`src/rtl/stoch_frame_ffo_count_if.sv`:
```
// Word-in / frame-result-out bus of the multi-channel first-one and popcount stage.
// The master drives words and takes results; the slave is the accumulator.
interface stoch_frame_ffo_count_if #(
  parameter int NCH         = 4,
  parameter int WORD_W      = 256,
  parameter int FRAME_WORDS = 4
);
  localparam int L     = WORD_W * FRAME_WORDS;
  localparam int POS_W = (L > 1) ? $clog2(L) : 1;
  localparam int CNT_W = $clog2(L + 1);
  localparam int CH_W  = (NCH > 1) ? $clog2(NCH) : 1;

  logic                    in_valid;
  logic                    in_ready;
  logic [NCH*WORD_W-1:0]   in_data;
  logic                    mode;
  logic                    out_valid;
  logic                    out_ready;
  logic [NCH-1:0]          out_found;
  logic [NCH*POS_W-1:0]    out_first_pos;
  logic [NCH*CNT_W-1:0]    out_count;
  logic [CH_W-1:0]         out_winner;
  logic                    out_winner_ok;

  modport master (
    output in_valid, in_data, mode, out_ready,
    input  in_ready, out_valid, out_found, out_first_pos, out_count,
           out_winner, out_winner_ok
  );

  modport slave (
    input  in_valid, in_data, mode, out_ready,
    output in_ready, out_valid, out_found, out_first_pos, out_count,
           out_winner, out_winner_ok
  );
endinterface

```
`src/rtl/stoch_frame_ffo_count.sv`:
```
// Accumulates FRAME_WORDS words per channel into earliest-'1' position and popcount,
// then presents the frame result with a registered winner channel until consumed.
//
// state | meaning
// ACCUM | accepting words, updating per-channel first-one and popcount
// DONE  | frame result presented, held until out_ready
module stoch_frame_ffo_count #(
  parameter int NCH         = 4,
  parameter int WORD_W      = 256,
  parameter int FRAME_WORDS = 4
) (
  input  logic                   clk,
  input  logic                   rst_n,
  stoch_frame_ffo_count_if.slave bus
);
  localparam int L     = WORD_W * FRAME_WORDS;
  localparam int POS_W = (L > 1) ? $clog2(L) : 1;
  localparam int CNT_W = $clog2(L + 1);
  localparam int CH_W  = (NCH > 1) ? $clog2(NCH) : 1;
  localparam int IDX_W = (WORD_W > 1) ? $clog2(WORD_W) : 1;
  localparam int W_W   = (FRAME_WORDS > 1) ? $clog2(FRAME_WORDS) : 1;

  typedef enum logic {ACCUM = 1'b0, DONE = 1'b1} state_e;

  state_e               state_q, state_d;
  logic                 in_ready, out_valid;
  logic                 accept, last_word, release_res;

  logic [W_W-1:0]       w_q, w_d;
  logic [NCH-1:0]       found_q, found_d;
  logic [POS_W-1:0]     pos_q [NCH];
  logic [POS_W-1:0]     pos_d [NCH];
  logic [CNT_W-1:0]     cnt_q [NCH];
  logic [CNT_W-1:0]     cnt_d [NCH];
  logic [CH_W-1:0]      winner_q, winner_d;
  logic                 winner_ok_q, winner_ok_d;

  logic [WORD_W-1:0]    word_v   [NCH];
  logic [CNT_W-1:0]     word_cnt [NCH];
  logic [IDX_W-1:0]     word_idx [NCH];
  logic [NCH-1:0]       word_any;
  logic [POS_W-1:0]     w_base;

  logic [CH_W-1:0]      win_idx;
  logic                 win_ok;
  logic [CNT_W-1:0]     best_cnt;
  logic [POS_W-1:0]     best_pos;

  // FSM: state register
  always_ff @(posedge clk) begin
    if (!rst_n) state_q <= ACCUM;
    else        state_q <= state_d;
  end

  // FSM: next state
  always_comb begin
    state_d = state_q;
    case (state_q)
      ACCUM:   if (accept && last_word) state_d = DONE;
      DONE:    if (bus.out_ready)       state_d = ACCUM;
      default: state_d = ACCUM;
    endcase
  end

  // FSM: outputs; in_ready is gated by rst_n so no word is taken in a reset cycle
  always_comb begin
    in_ready  = 1'b0;
    out_valid = 1'b0;
    case (state_q)
      ACCUM:   in_ready  = rst_n;
      DONE:    out_valid = 1'b1;
      default: ;
    endcase
  end

  assign accept      = bus.in_valid & in_ready;
  assign release_res = out_valid & bus.out_ready;
  assign last_word   = (w_q == W_W'(FRAME_WORDS - 1));
  assign w_base      = POS_W'(w_q) * POS_W'(WORD_W);

  for (genvar g = 0; g < NCH; g++) begin : g_ch
    assign word_v[g] = bus.in_data[g*WORD_W +: WORD_W];
    assign bus.out_first_pos[g*POS_W +: POS_W] = pos_q[g];
    assign bus.out_count[g*CNT_W +: CNT_W]     = cnt_q[g];
  end

  // Per-word popcount and lowest-set-bit; scanning downwards leaves the lowest index
  always_comb begin
    for (int c = 0; c < NCH; c++) begin
      word_cnt[c] = '0;
      word_idx[c] = '0;
      word_any[c] = |word_v[c];
      for (int i = WORD_W - 1; i >= 0; i--) begin
        word_cnt[c] = word_cnt[c] + CNT_W'(word_v[c][i]);
        if (word_v[c][i]) word_idx[c] = IDX_W'(i);
      end
    end
  end

  always_comb begin
    w_d     = w_q;
    found_d = found_q;
    for (int c = 0; c < NCH; c++) begin
      pos_d[c] = pos_q[c];
      cnt_d[c] = cnt_q[c];
    end
    if (release_res) begin
      w_d     = '0;
      found_d = '0;
      for (int c = 0; c < NCH; c++) begin
        pos_d[c] = '0;
        cnt_d[c] = '0;
      end
    end else if (accept) begin
      w_d = last_word ? '0 : w_q + 1'b1;
      for (int c = 0; c < NCH; c++) begin
        found_d[c] = found_q[c] | word_any[c];
        if (!found_q[c] && word_any[c]) pos_d[c] = w_base + POS_W'(word_idx[c]);
        cnt_d[c] = cnt_q[c] + word_cnt[c];
      end
    end
  end

  // Winner from the values that include the final word; strict compares favour low index
  always_comb begin
    win_idx  = '0;
    win_ok   = 1'b0;
    best_cnt = cnt_d[0];
    best_pos = pos_d[0];
    if (!bus.mode) begin
      for (int c = 1; c < NCH; c++) begin
        if (cnt_d[c] > best_cnt) begin
          best_cnt = cnt_d[c];
          win_idx  = CH_W'(c);
        end
      end
      win_ok = (best_cnt != '0);
    end else begin
      for (int c = 0; c < NCH; c++) begin
        if (found_d[c] && (!win_ok || pos_d[c] < best_pos)) begin
          best_pos = pos_d[c];
          win_idx  = CH_W'(c);
          win_ok   = 1'b1;
        end
      end
    end
  end

  always_comb begin
    winner_d    = winner_q;
    winner_ok_d = winner_ok_q;
    if (release_res) begin
      winner_d    = '0;
      winner_ok_d = 1'b0;
    end else if (accept && last_word) begin
      winner_d    = win_idx;
      winner_ok_d = win_ok;
    end
  end

  always_ff @(posedge clk) begin
    if (!rst_n) begin
      w_q         <= '0;
      found_q     <= '0;
      winner_q    <= '0;
      winner_ok_q <= 1'b0;
      for (int c = 0; c < NCH; c++) begin
        pos_q[c] <= '0;
        cnt_q[c] <= '0;
      end
    end else begin
      w_q         <= w_d;
      found_q     <= found_d;
      winner_q    <= winner_d;
      winner_ok_q <= winner_ok_d;
      for (int c = 0; c < NCH; c++) begin
        pos_q[c] <= pos_d[c];
        cnt_q[c] <= cnt_d[c];
      end
    end
  end

  assign bus.in_ready      = in_ready;
  assign bus.out_valid     = out_valid;
  assign bus.out_found     = found_q;
  assign bus.out_winner    = winner_q;
  assign bus.out_winner_ok = winner_ok_q;
endmodule
```
`src/flat_wrapper.sv`:
```
// flat-port wrapper written by rule: the top's interface ports become plain ports
module stoch_frame_ffo_count_flat 
#(
  parameter int NCH         = 4,
  parameter int WORD_W      = 256,
  parameter int FRAME_WORDS = 4
)
  (clk, rst_n, bus_in_valid, bus_in_data, bus_mode, bus_out_ready, bus_in_ready, bus_out_valid, bus_out_found, bus_out_first_pos, bus_out_count, bus_out_winner, bus_out_winner_ok);
  stoch_frame_ffo_count_if #(.NCH(NCH), .WORD_W(WORD_W), .FRAME_WORDS(FRAME_WORDS)) bus_i ();
  input  logic clk;
  input  logic rst_n;
  input wire logic [$bits(bus_i.in_valid)-1:0] bus_in_valid;
  input wire logic [$bits(bus_i.in_data)-1:0] bus_in_data;
  input wire logic [$bits(bus_i.mode)-1:0] bus_mode;
  input wire logic [$bits(bus_i.out_ready)-1:0] bus_out_ready;
  output wire logic [$bits(bus_i.in_ready)-1:0] bus_in_ready;
  output wire logic [$bits(bus_i.out_valid)-1:0] bus_out_valid;
  output wire logic [$bits(bus_i.out_found)-1:0] bus_out_found;
  output wire logic [$bits(bus_i.out_first_pos)-1:0] bus_out_first_pos;
  output wire logic [$bits(bus_i.out_count)-1:0] bus_out_count;
  output wire logic [$bits(bus_i.out_winner)-1:0] bus_out_winner;
  output wire logic [$bits(bus_i.out_winner_ok)-1:0] bus_out_winner_ok;
  assign bus_i.in_valid = bus_in_valid;
  assign bus_i.in_data = bus_in_data;
  assign bus_i.mode = bus_mode;
  assign bus_i.out_ready = bus_out_ready;
  assign bus_in_ready = bus_i.in_ready;
  assign bus_out_valid = bus_i.out_valid;
  assign bus_out_found = bus_i.out_found;
  assign bus_out_first_pos = bus_i.out_first_pos;
  assign bus_out_count = bus_i.out_count;
  assign bus_out_winner = bus_i.out_winner;
  assign bus_out_winner_ok = bus_i.out_winner_ok;
  stoch_frame_ffo_count #(.NCH(NCH), .WORD_W(WORD_W), .FRAME_WORDS(FRAME_WORDS)) u_core (.clk(clk), .rst_n(rst_n), .bus(bus_i));
endmodule
```
`config.mk`:
```
export PLATFORM = asap7
export DESIGN_NAME = stoch_frame_ffo_count_flat
export DESIGN_NICKNAME = d
export VERILOG_FILES = /design/src/rtl/stoch_frame_ffo_count_if.sv /design/src/rtl/stoch_frame_ffo_count.sv /design/src/flat_wrapper.sv
export SDC_FILE = /design/constraint.sdc
export NUM_CORES = 2
export LEC_CHECK = 0
export BUFFER_PORTS_ARGS = -buffer_cell BUFx4_ASAP7_75t_R
export CAP_MARGIN = 0
export CORE_ASPECT_RATIO = 0.5
export CORE_MARGIN = 2.5
export CORE_UTILIZATION = 50
export CORNER = TC
export CTS_BUF_LIST = BUFx2_ASAP7_75t_R
export DETAILED_ROUTE_END_ITERATION = 8
export MAX_ROUTING_LAYER = M5
export PLACE_DENSITY = 0.84
export SLEW_MARGIN = 0
export SYNTH_ARGS = -nofsm -noshare
export SYNTH_HDL_FRONTEND = slang
export SYNTH_SLANG_ARGS = --single-unit
```
`constraint.sdc`:
```
# times in ps, capacitances in fF
create_clock -name clk -period 5110 [get_ports clk]
set_input_delay 511 -clock clk [delete_from_list [all_inputs] [get_ports clk]]
set_output_delay 511 -clock clk [all_outputs]
set_load 2 [all_outputs]
```
==> run metrics <==
Slowest-stage cell, CP=FAx1; final hold vios=0; CTS max path bufs=2; total wire length=25300 um; most common cell in the netlist=INVx1; Clk pin slew, worst setup/hold paths=51 ps; Worst-Margin Slew=195 ps; Clock Latency Late Sink=80 ps; CTS Sinks=94; Post-Syn Nets=8836; worst hold path class=flop to flop; Distinct cells, synth=47; register area=27.4 um^2; WL M4=4560 um; Initial Utilization=0.506; Inserted Clock Buffers=9; WL M3=11300 um; port bufs=1121; routed via count=62650; cts hold-fix bufs=0; outcome=finished, final reports clean; gate count after technology mapping=6818; Yosys top cell area share=0.300; Achievable Freq=0.391 GHz; Ys Warns=1; layout net count=9909; Post-Syn Area=673 um^2; FF-to-FF setup slack=3136 ps; final setup fails=0; most frequent CP cell=FAx1; H-tree levels=3; full die area=1760 um^2; layout cell share with drive strength beyond 1=0.278; std cell rows=95; CP Capture Type=flop; unrepaired setup endpoints after global routing=no; Final Slew Violations=0; vias per inst=7.66; GRT overflow=0; DPL Wire Length=23800 um; cell taking the most area after synthesis=FAx1; first-pass GRT wire length=36200 um; Worst EP required=5190 ps; Worst setup SP type=input pin; Tot GR Track Use=0.219; crit share post-route=0.500; Routed M2 length=6490 um; Slew Limit Headroom=0.389; crit path time final=2556 ps; area of the multi-input gates=533 um^2; ANT nets after route=0; Async SR Flop Fraction=0; Fin Clk Skew=10.8 ps; largest net degree at the start of global routing=81; DRC errors left=0; commonest cells in the netlist=INVx1 (2458), FAx1 (989), AO21x1 (574), NOR2x1 (341), OR4x1 (322); wire per inst=3.09 um; Post-synth top flop=DFFHQNx1; Setup CP Type=input pin to flop; CP max FO=21; Max-cap violations=0; number of global-route vias before repair=58100; sequential area share after synthesis=0.0408; cells taking the most area after synthesis=FAx1 (30%), INVx1 (16%), AO21x1 (7.5%); WP data arrival=2636 ps; P&R area growth vs syn=17.9%; num ports=1122; post_cts resized=0; drt pass-1 iters=5; Die Ht=30.9 um; Die Wd=56.9 um; Final Wtd Congestion=0.822; Core ar.=1330 um^2; Largest stage delay, worst path=79 ps; post-CTS setup buffers=0; filler cell count=7387; CTS tree=done; setup TNS=0 ps; Root Buffer=BUFx2; # diodes=0; Syn Area/Cell=0.0986 um^2; synthesized flop and latch total=94; initial drt markers=1727
[layer usage]
metal,global-route usage,vias up,share of wire
M7,-,-,0
M6,-,0,0
M5,0.107,0,0.12
M4,0.0703,1306,0.18
M3,0.320,6770,0.45
M2,0.335,33452,0.26
M1,-,21122,-
[registers in the layout (all words and copies together), names as in the netlist]
register	cells
u_core.bus.out_found	4
u_core.bus.out_winner	2
u_core.bus.out_winner_ok	1
u_core.cnt_q	44
u_core.pos_q	40
u_core.state_q	1
u_core.w_q	2
[cells by family (layout without fill, tap and decap cells)]
kind of cell    Yosys count  after routing  share of synthesized area
flops                    94             94                     0.0408
buf+inv                2520           3598                      0.167
fa+ha+maj              1048           1048                      0.312
simple gates           1759           1759                      0.243
xor+xnor                238            238                     0.0568
compound gates         1159           1159                      0.181
[worst max-delay path: cells and delay by family]
kind / cells / cell delay, ps
fa+ha+maj: 27 / 1219
compound gates: 14 / 392
simple gates: 8 / 177
buf+inv: 11 / 223
xor+xnor: 3 / 101
[placed cells by master, fill, tap and decap left out, drive strengths merged, types with 153 or more instances in the layout]
| cell type | instances |
|---|---|
| OR3 | 313 |
| AND2 | 180 |
| OR4 | 322 |
| OA21 | 153 |
| INV | 2462 |
| OR2 | 247 |
| AO21 | 577 |
| BUF | 1133 |
| FA | 989 |
| NOR2 | 342 |
[final timing paths]
| check | from | depth (start not counted) | to |
|---|---|---|---|
| setup / recovery | bus_in_data[220] | 63 | u_core.bus.out_winner[0] |
| hold reg to reg | u_core.pos_q[3][3] | 2 | u_core.pos_q[3][3] |
| hold / removal | u_core.pos_q[3][3] | 2 | u_core.pos_q[3][3] |
| setup reg to reg | u_core.cnt_q[0][1] | 65 | u_core.bus.out_winner[0] |
[area by class of cell]
class,instances,area share
tap,287,0.0106
multi-input combinational,4204,0.672
timing repair buffer,1124,0.145
sequential,94,0.0346
inverter,2458,0.136
clock buffer,9,0.000827
clock inverter,7,0.00178
[per-stage QoR]
stage	instances	setup slack (ps)	hold slack [ps]	util	area [um^2]
2_1_floorplan	6818	2693	68.1	-	673
3_3_place_gp	8167	2523	67.3	0.595	791
3_5_place_dp	8167	2478	72.8	0.595	791
4_1_cts	8183	2567	71.8	0.597	793
5_1_grt	8183	2471	74.4	0.597	793
6_report	8183	2554	71.2	0.597	793
Power is not shown: default switching activity piles up to over one toggle a cycle in this logic, so the estimate is an artifact.
